[config.mk]
export PLATFORM = asap7
export DESIGN_NAME = truth_table_capture
export DESIGN_NICKNAME = d
export VERILOG_FILES = /design/src/rtl/tt_capture_pkg.sv /design/src/rtl/tt_settle_timer.sv /design/src/rtl/truth_table_capture.sv
export SDC_FILE = /design/constraint.sdc
export NUM_CORES = 1
export LEC_CHECK = 0
export ABC_AREA = 1
export BUFFER_PORTS_ARGS = -buffer_cell BUFx2_ASAP7_75t_R
export CORE_MARGIN = 1
export CORE_UTILIZATION = 53
export CORNER = BC
export DETAILED_ROUTE_END_ITERATION = 6
export PLACE_DENSITY_LB_ADDON = 0.25
export SKIP_LAST_GASP = 1
export SYNTH_ARGS = -nofsm -noshare
export SYNTH_HDL_FRONTEND = slang
export SYNTH_HIERARCHICAL = 1
export SYNTH_MINIMUM_KEEP_SIZE = 0
export SYNTH_SLANG_ARGS = --single-unit
[constraint.sdc]
# times in ps, capacitances in fF
create_clock -name clk -period 282 [get_ports clk]
set_clock_uncertainty 15 [all_clocks]
set_input_delay 42.3 -clock clk [delete_from_list [all_inputs] [get_ports clk]]
set_output_delay 42.3 -clock clk [all_outputs]
set_load 2 [all_outputs]
[src/rtl/tt_capture_pkg.sv]
// Shared types for the truth-table capture sweeper.
// State encoding, default depth, counter width helper.
package tt_capture_pkg;

  typedef enum logic [1:0] {
    IDLE,
    DRIVE,
    DONE
  } state_e;

  localparam int N_IN_DFLT = 5;
  localparam int DEPTH     = 2**N_IN_DFLT;

  // Mismatch counter must hold the full table depth.
  function automatic int cnt_width(input int n_in);
    return n_in + 1;
  endfunction

endpackage

[src/rtl/tt_settle_timer.sv]
// Settle down-counter for the capture sweeper.
// Strobes on the final cycle of each held vector.
module tt_settle_timer #(
  parameter int SETTLE = 1
) (
  input  logic clk,
  input  logic rst,
  input  logic load,
  input  logic run,
  output logic strobe
);

  localparam int W = (SETTLE > 0) ? $clog2(SETTLE + 1) : 1;

  logic [W-1:0] cnt_q;
  logic [W-1:0] cnt_d;

  assign strobe = run && (cnt_q == '0);

  // Reload on a new sweep and after every sample, else count down.
  always_comb begin
    cnt_d = cnt_q;
    if (load) begin
      cnt_d = W'(SETTLE);
    end else if (run) begin
      if (cnt_q == '0) cnt_d = W'(SETTLE);
      else             cnt_d = cnt_q - 1'b1;
    end
  end

  // Counter register.
  always_ff @(posedge clk) begin
    if (rst) cnt_q <= '0;
    else     cnt_q <= cnt_d;
  end

endmodule

[src/rtl/truth_table_capture.sv]
// Sweeps every minterm of a patch circuit and builds its truth table.
// Compares against a snapshot of the golden table and reports a verdict.
module truth_table_capture
  import tt_capture_pkg::*;
#(
  parameter int N_IN   = N_IN_DFLT,
  parameter int SETTLE = 1
) (
  input  logic                 clk,
  input  logic                 rst,
  input  logic                 start,
  input  logic [2**N_IN-1:0]   expected,
  output logic [N_IN-1:0]      stim,
  input  logic                 resp,
  output logic                 busy,
  output logic                 done,
  output logic [2**N_IN-1:0]   table_out,
  output logic [N_IN:0]        mismatch_cnt,
  output logic [N_IN-1:0]      first_fail,
  output logic                 first_fail_vld,
  output logic                 pass
);

  localparam int TD = 2**N_IN;
  localparam int CW = cnt_width(N_IN);

  state_e          state_q, state_d;
  logic [N_IN-1:0] idx_q, idx_d;
  logic [TD-1:0]   exp_q, exp_d;
  logic [TD-1:0]   tbl_q, tbl_d;
  logic [CW-1:0]   mc_q, mc_d;
  logic [N_IN-1:0] ff_q, ff_d;
  logic            ffv_q, ffv_d;
  logic            pass_q, pass_d;
  logic            busy_q, busy_d;
  logic            done_q, done_d;
  logic            miss;
  logic            load;
  logic            strobe;

  assign load = (state_q == IDLE) && start;

  tt_settle_timer #(
    .SETTLE (SETTLE)
  ) u_timer (
    .clk    (clk),
    .rst    (rst),
    .load   (load),
    .run    (state_q == DRIVE),
    .strobe (strobe)
  );

  // Next-state and result updates for the sweep.
  always_comb begin
    state_d = state_q;
    idx_d   = idx_q;
    exp_d   = exp_q;
    tbl_d   = tbl_q;
    mc_d    = mc_q;
    ff_d    = ff_q;
    ffv_d   = ffv_q;
    pass_d  = pass_q;
    busy_d  = busy_q;
    done_d  = 1'b0;
    miss    = 1'b0;
    unique case (state_q)
      IDLE: begin
        if (start) begin
          state_d = DRIVE;
          exp_d   = expected;
          idx_d   = '0;
          tbl_d   = '0;
          mc_d    = '0;
          ff_d    = '0;
          ffv_d   = 1'b0;
          pass_d  = 1'b0;
          busy_d  = 1'b1;
        end
      end
      DRIVE: begin
        if (strobe) begin
          tbl_d[idx_q] = resp;
          miss = resp != exp_q[idx_q];
          if (miss) mc_d = mc_q + 1'b1;
          if (miss && !ffv_q) begin
            ff_d  = idx_q;
            ffv_d = 1'b1;
          end
          if (&idx_q) begin
            state_d = DONE;
            busy_d  = 1'b0;
            done_d  = 1'b1;
            pass_d  = (mc_d == '0);
          end else begin
            idx_d = idx_q + 1'b1;
          end
        end
      end
      DONE: begin
        state_d = IDLE;
      end
      default: begin
        state_d = IDLE;
      end
    endcase
  end

  // State and result registers.
  always_ff @(posedge clk) begin
    if (rst) begin
      state_q <= IDLE;
      idx_q   <= '0;
      exp_q   <= '0;
      tbl_q   <= '0;
      mc_q    <= '0;
      ff_q    <= '0;
      ffv_q   <= 1'b0;
      pass_q  <= 1'b0;
      busy_q  <= 1'b0;
      done_q  <= 1'b0;
    end else begin
      state_q <= state_d;
      idx_q   <= idx_d;
      exp_q   <= exp_d;
      tbl_q   <= tbl_d;
      mc_q    <= mc_d;
      ff_q    <= ff_d;
      ffv_q   <= ffv_d;
      pass_q  <= pass_d;
      busy_q  <= busy_d;
      done_q  <= done_d;
    end
  end

  assign stim           = idx_q;
  assign busy           = busy_q;
  assign done           = done_q;
  assign table_out      = tbl_q;
  assign mismatch_cnt   = mc_q;
  assign first_fail     = ff_q;
  assign first_fail_vld = ffv_q;
  assign pass           = pass_q;

endmodule

==> results.json, run 1 <==
{
  "ys_seq_area_frac": 0.3277,
  "n_antenna_cell": 0,
  "synth_cells": 673,
  "finalSetupViolations": 0,
  "area_delta_synth_final_pct": 20.83,
  "row_count": 44,
  "hp-start": "expected[26]",
  "finalWirelength_um": 1540,
  "firstDrtPassIters": 4,
  "r2r_cells": 14,
  "synth_largest_area_cell": "DFFHQNx1",
  "path_clk_slew_ps": 20,
  "cts_max_level": 3,
  "fp.dieH_um": 14.09,
  "power.internal_w": 0.0007836,
  "switching_power_w": 0.0003242,
  "fin_setup_tns_ps": 0,
  "min_path_type": "in2reg",
  "fmax_mhz": 3557,
  "ir_drop_mv": 3.515,
  "min_delay_path_depth": 3,
  "core_area_um2": 143.1,
  "post-dp-hpwl_um": 1122,
  "cp_slowest_cell": "DFFHQNx2",
  "root_buffer": "BUFx4",
  "fillers": 795,
  "dr_wl_m4_um": 125,
  "placed_cells": 841,
  "switching_share": 0.2926,
  "post_dp_cell_area_um2": 86.21,
  "via_count": 5797,
  "m3_length_um": 787,
  "drcViolationCount": 0,
  "grt_pass1_vias": 5606,
  "power_density_nw_per_um2": 11840,
  "finalCritPeriodShare": 0.9969,
  "p_leak_nw": 63.49,
  "cp_data_required_time_ps": 307,
  "pwr-share-comb": 0.238,
  "post_drt_via_cell_ratio": 6.391,
  "grt.total_usage": 0.09660,
  "tightest_slew_ps": 84.50,
  "dr.first_iter.drc_count": 111,
  "cp-start-kind": "flip-flop",
  "overflow": 0,
  "io_buffers": 87,
  "ys_ff_latch": 87,
  "m2_length_um": 593,
  "synth_nets": 709,
  "crit_path_end_kind": "flip-flop",
  "initial_core_util": 0.5411,
  "grt_pass1_wl_um": 2492,
  "gp_congestion": 0.5588,
  "slew_headroom": 0.7360,
  "reg2reg_to": "mismatch_cnt[4]",
  "crit_type": "reg2reg",
  "yosysUniqueCellTypes": 27,
  "cp_max_fo": 7,
  "syn_avg_cell_area_um2": 0.1150,
  "layout.cells.non_filler": 907,
  "cap_violations": 0,
  "postRouteAntennaNets": 0,
  "clock-sinks": 87,
  "seq_power_share": 0.458,
  "critPathArrivalTime_ps": 307,
  "hold_path_end": "exp_q[26]",
  "final_cell_mix": "123 x BUFx2, 93 x INVx1, 84 x NAND2x1, 84 x DFFHQNx1, 57 x NOR2x1",
  "crit_path_max_incr_delay_ps": 47,
  "clkPwrFrac": 0.304,
  "rsz0062_at_grt": "true",
  "cts_tree": "built",
  "grt_max_degree": 45,
  "timing.rr.start": "stim[0]",
  "die_x_um": 14.09,
  "fin_area_um2": 93.53,
  "boundaryPins": 88,
  "synth_top_area_frac": 0.3277,
  "die_area_um2": 198.4,
  "layout_commonest_cell": "BUFx2",
  "insertion_delay_ps": 49,
  "crit_chain": "BUFx6f, INVx5, BUFx3, NOR2x1, OAI21x1, AOI21x1, NOR2x1, NAND2x1, OAI21x1, BUFx6f, NAND3x2, XOR2x2, AO21x1, AND2x2",
  "drive_above_1_share": 0.4249,
  "final_nets": 850,
  "cts_buffers": 9,
  "status": "finished clean",
  "final_hold_viol_count": 0,
  "cts_buffer_depth": 2,
  "synth_area_um2": 77.41,
  "drt-wirelength-per-cell_um": 1.698,
  "synthTopCellsByArea": "DFFHQNx1 33%, NAND2x1 9.5%, NOR2x1 7.8%",
  "maxSlewViolCount": 0,
  "r2r_slack_ps": 0.9,
  "finalCriticalPeriod_ps": 281.1,
  "ys.warnings.count": 33
}
per-stage QoR:
step	power (W)	util	hold slack (ps)	setup slack, ps
floorplan	0.0007211	-	22.03	-2.775
global placement	0.0007551	0.6026	30.77	2.905
detailed placement	0.0007576	0.6026	31.03	-0.02962
CTS	0.001095	0.6364	1.687	0.1995
global route	0.001136	0.6538	0.2236	-5.617
finish	0.001108	0.6538	3.213	0.8842
synthesized netlist by cell type (all sizes together):
| cell | count |
|---|---|
| NAND3 | 12 |
| OR4 | 1 |
| INV | 106 |
| AO21 | 47 |
| NAND2 | 86 |
| NOR2 | 70 |
| AND2 | 51 |
| AND3 | 15 |
| AO32 | 12 |
| OA211 | 18 |
| BUF | 46 |
| DFFHQN | 87 |
| AOI21 | 35 |
| NOR3 | 3 |
| XOR2 | 4 |
| OR5 | 1 |
| OA21 | 50 |
| OAI21 | 29 |
state kept, by name, indices dropped and copies added (netlist names):
name,cells
exp_q,32
state_q,2
u_timer/cnt_q,1
mismatch_cnt,6
busy,1
stim,5
first_fail,5
pass,1
first_fail_vld,1
done,1
table_out,32
power groups by stage:
stage | logic [W] | clock network [W] | registers [W]
floorplan | 0.000201 | 0 | 0.000520
CTS | 0.000249 | 0.000341 | 0.000506
global placement | 0.000232 | 0 | 0.000523
detailed placement | 0.000235 | 0 | 0.000523
finish | 0.000264 | 0.000337 | 0.000507
global route | 0.000275 | 0.000354 | 0.000508
kinds of logic after synthesis:
kind of cell	count (synthesis)	synth area share
XOR/XNOR	4	0.008288
flip-flops	87	0.3277
AO/OA/AOI/OAI	191	0.2607
AND/OR/NAND/NOR	239	0.2888
buffers and inverters	152	0.1145
cell type report:
cell class	instances	area, um^2	area share
timing repair buffer	176	14.54	0.1554
tap	88	2.566	0.02744
inverter	106	4.972	0.05316
sequential	87	25.41	0.2717
clock inverter	1	0.07290	0.0007794
multi-input combinational	434	44.00	0.4705
clock buffer	15	1.968	0.02104
worst max-delay path: cells and delay by family (launching register included):
kind | cells | cell delay (ps)
buffers and inverters | 4 | 66
and+or+nand+nor | 5 | 65
AOI/OAI and AO/OA | 4 | 47
DFF | 1 | 47
xor gates and xnor gates | 1 | 29
worst max path at each step:
stage / start / to / slack, ps / cells past startpoint
after floorplan: stim[3] / first_fail[0] / -3 / 14
after global placement: stim[4] / pass / 3 / 13
after detailed placement: stim[4] / pass / -0.03 / 13
after CTS: stim[4] / pass / 0.2 / 13
after global routing: stim[0] / mismatch_cnt[4] / -6 / 15
final: stim[0] / mismatch_cnt[4] / 0.9 / 14
layer usage:
metal | global-route usage | share of wire | vias up
M1 | - | - | 2418
M2 | 0.2137 | 0.39 | 3086
M3 | 0.1996 | 0.51 | 245
M4 | 0.03177 | 0.081 | 48
M5 | 0.02365 | 0.023 | 0
M6 | 0 | 0 | 0
M7 | 0 | 0 | -
timing repair:
item                                   4_1_cts  5_1_grt
endpoints found under the hold margin       40        1
resized for setup                            4       24
hold buffers                                33        1
setup endpoints to repair                    2       10
pin swaps                                    0        8
cloned                                       1        1
setup buffers                                1       13
(Power assumes the default switching activity.)
==> run 2: changes to the inputs <==
--- a/config.mk
+++ b/config.mk
@@ -15,6 +15,4 @@
 export SKIP_LAST_GASP = 1
 export SYNTH_ARGS = -nofsm -noshare
 export SYNTH_HDL_FRONTEND = slang
-export SYNTH_HIERARCHICAL = 1
-export SYNTH_MINIMUM_KEEP_SIZE = 0
 export SYNTH_SLANG_ARGS = --single-unit
==> results.json, run 2 <==
{
  "status": "finished clean",
  "min_path_type": "in2reg",
  "yosys-top-cells-count": "120 x INVx1, 87 x DFFHQNx1, 75 x OA21x2, 46 x NOR2x1, 44 x NAND2x1",
  "boundaryPins": 88,
  "dr.first_iter.drc_count": 111,
  "ys.warnings.count": 1,
  "finalCritPeriodShare": 0.9973,
  "postRouteAntennaNets": 0,
  "grt_pass1_wl_um": 2582,
  "drt-wirelength-per-cell_um": 1.844,
  "drcViolationCount": 0,
  "critPathArrivalTime_ps": 304,
  "n_antenna_cell": 0,
  "ys.flop_type": "DFFHQNx1",
  "die_x_um": 14.11,
  "holdWs_ps": 2.948,
  "min_delay_path_depth": 3,
  "grt_max_degree": 38,
  "drive_above_1_share": 0.4178,
  "gp_congestion": 0.5712,
  "final_nets": 818,
  "cts_buffer_depth": 2,
  "rsz0062_at_grt": "true",
  "post_drt_via_cell_ratio": 6.778,
  "crit_type": "reg2reg",
  "dr_wl_m4_um": 133,
  "grt.total_usage": 0.1012,
  "cap_violations": 0,
  "path_clk_slew_ps": 19,
  "hold_path_end": "exp_q[11]",
  "cp-start-kind": "flip-flop",
  "finalWirelength_um": 1610,
  "m3_length_um": 820,
  "finalSetupViolations": 0,
  "io_buffers": 87,
  "cp_data_required_time_ps": 305,
  "insertion_delay_ps": 49,
  "via_count": 5917,
  "r2r_slack_ps": 0.8,
  "reg2reg_to": "mismatch_cnt[4]",
  "r2r_cells": 14,
  "post-dp-hpwl_um": 1196,
  "area_delta_synth_final_pct": 16.61,
  "hp-start": "expected[11]",
  "synthTopCellsByArea": "DFFHQNx1 33%, OA21x2 9.8%, INVx1 6.7%",
  "synth_area_um2": 77.77,
  "m2_length_um": 598,
  "synth_cells": 659,
  "synth_top_area_frac": 0.3262,
  "cts_tree": "built",
  "ir_drop_mv": 3.311,
  "ys_async_sr_fraction": 0,
  "crit_path_end_kind": "flip-flop",
  "firstDrtPassIters": 3,
  "final_cell_mix": "122 x BUFx2, 119 x INVx1, 86 x DFFHQNx1",
  "synth_largest_area_cell": "DFFHQNx1",
  "synth_nets": 695,
  "overflow": 0,
  "yosysUniqueCellTypes": 38,
  "cts_buffers": 9,
  "grt_pass1_vias": 5544,
  "finalCriticalPeriod_ps": 281.2,
  "slew_headroom": 0.6164,
  "fmax_mhz": 3556,
  "cp_max_fo": 7,
  "clock-sinks": 87,
  "syn_avg_cell_area_um2": 0.1180,
  "p_leak_nw": 59.71,
  "root_buffer": "BUFx4",
  "ys_seq_area_frac": 0.3262,
  "fp.dieH_um": 14.11,
  "row_count": 44,
  "final_hold_viol_count": 0,
  "power_density_nw_per_um2": 12530,
  "timing.rr.start": "stim[0]",
  "utilization": 0.6339,
  "tightest_slew_ps": 122.7,
  "ys_ff_latch": 87,
  "core_area_um2": 143.1,
  "maxSlewViolCount": 0,
  "layout_commonest_cell": "BUFx2",
  "cts_max_level": 3,
  "initial_core_util": 0.5436,
  "die_area_um2": 199.2,
  "synth.most_common_cell": "INVx1"
}
## run 2: changes by cell type after synthesis, moves of 6 or more
cell     before  now
NOR2x1       69   46
OA21x2       50   75
NAND3x1      11    5
AND3x1       15   35
NOR2x2        1   15
BUFx2        34   23
NAND2x1      84   44
INVx1        93  120
AND2x2       51   11
BUFx12f       0    6
AO21x1       47   35
## run 2: worst max-delay path, cell delays in order (launching register included)
cell	delay [ps]
DFFHQNx2	48
BUFx6f	22
BUFx12f	18
BUFx12f	14
NAND2x2	7
AOI21x1	9
OAI21x1	13
NAND2x1	9
NOR2x1	14
BUFx6f	16
NAND3x2	11
NAND3x1	17
NOR2x1	15
OR4x1	30
AOI21x1	8
## run 2: where the power goes
part | internal, W | leakage, nW | switching [W] | total (W)
sequential | 0.000504 | 14.2 | 0.0000218 | 0.000525
combinational | 0.000146 | 44.3 | 0.000186 | 0.000332
clock | 0.000126 | 1.17 | 0.000153 | 0.000279
total | 0.000776 | 59.7 | 0.000361 | 0.00114
## run 2: cell type report
type / count / area, um^2
sequential: 87 / 25.38
timing repair buffer: 151 / 12.45
tap: 88 / 2.566
timing repair inverter: 1 / 0.08748
fill: 783 / 52.37
multi-input combinational: 396 / 42.14
inverter: 136 / 6.532
clock buffer: 14 / 1.531
## run 2: worst max-delay path by stage
stage	slack [ps]	start	endpoint	depth (start not counted)
6_report	0.8	stim[0]	mismatch_cnt[4]	14
5_1_grt	-6	stim[0]	mismatch_cnt[4]	14
4_1_cts	5	stim[0]	pass	14
3_5_place_dp	8	stim[0]	pass	14
3_3_place_gp	13	stim[0]	pass	14
2_1_floorplan	17	stim[2]	first_fail_vld	11
## run 2: cells by family (layout without fill, tap and decap cells)
kind of cell	count (synthesis)	in the layout	synth area share
AND/OR/NAND/NOR	180	180	0.2338
flip-flops	87	87	0.3262
buffers and inverters	176	302	0.1421
AO/OA/AOI/OAI	214	214	0.2938
XOR/XNOR	2	2	0.004124
## run 2: repair_timing
item / CTS / global route
resized for setup: 0 / 18
endpoints found under the setup margin: 0 / 5
hold buffers: 33 / 0
endpoints found under the hold margin: 40 / 0
setup buffers: 0 / 4
## run 2: layer usage
| layer | up-vias | track usage | part of all wire |
|---|---|---|---|
| M1 | 2390 | - | - |
| M2 | 3144 | 0.2225 | 0.37 |
| M3 | 311 | 0.2056 | 0.51 |
| M4 | 72 | 0.02914 | 0.083 |
| M5 | 0 | 0.03506 | 0.036 |
| M6 | 0 | 0 | 0 |
| M7 | - | 0 | 0 |
## run 2: stage by stage
| stage | TNS [ps] | total power [W] | setup slack (ps) | std cells | cell area [um^2] |
|---|---|---|---|---|---|
| 2_1_floorplan | 0 | 0.0008080 | 17.38 | 659 | 77.77 |
| 3_3_place_gp | 0 | 0.0008432 | 12.64 | 821 | 84.88 |
| 3_5_place_dp | 0 | 0.0008465 | 7.684 | 821 | 84.88 |
| 4_1_cts | 0 | 0.001121 | 4.776 | 868 | 88.82 |
| 5_1_grt | -12.04 | 0.001169 | -5.976 | 873 | 90.69 |
| 6_report | 0 | 0.001137 | 0.7615 | 873 | 90.69 |
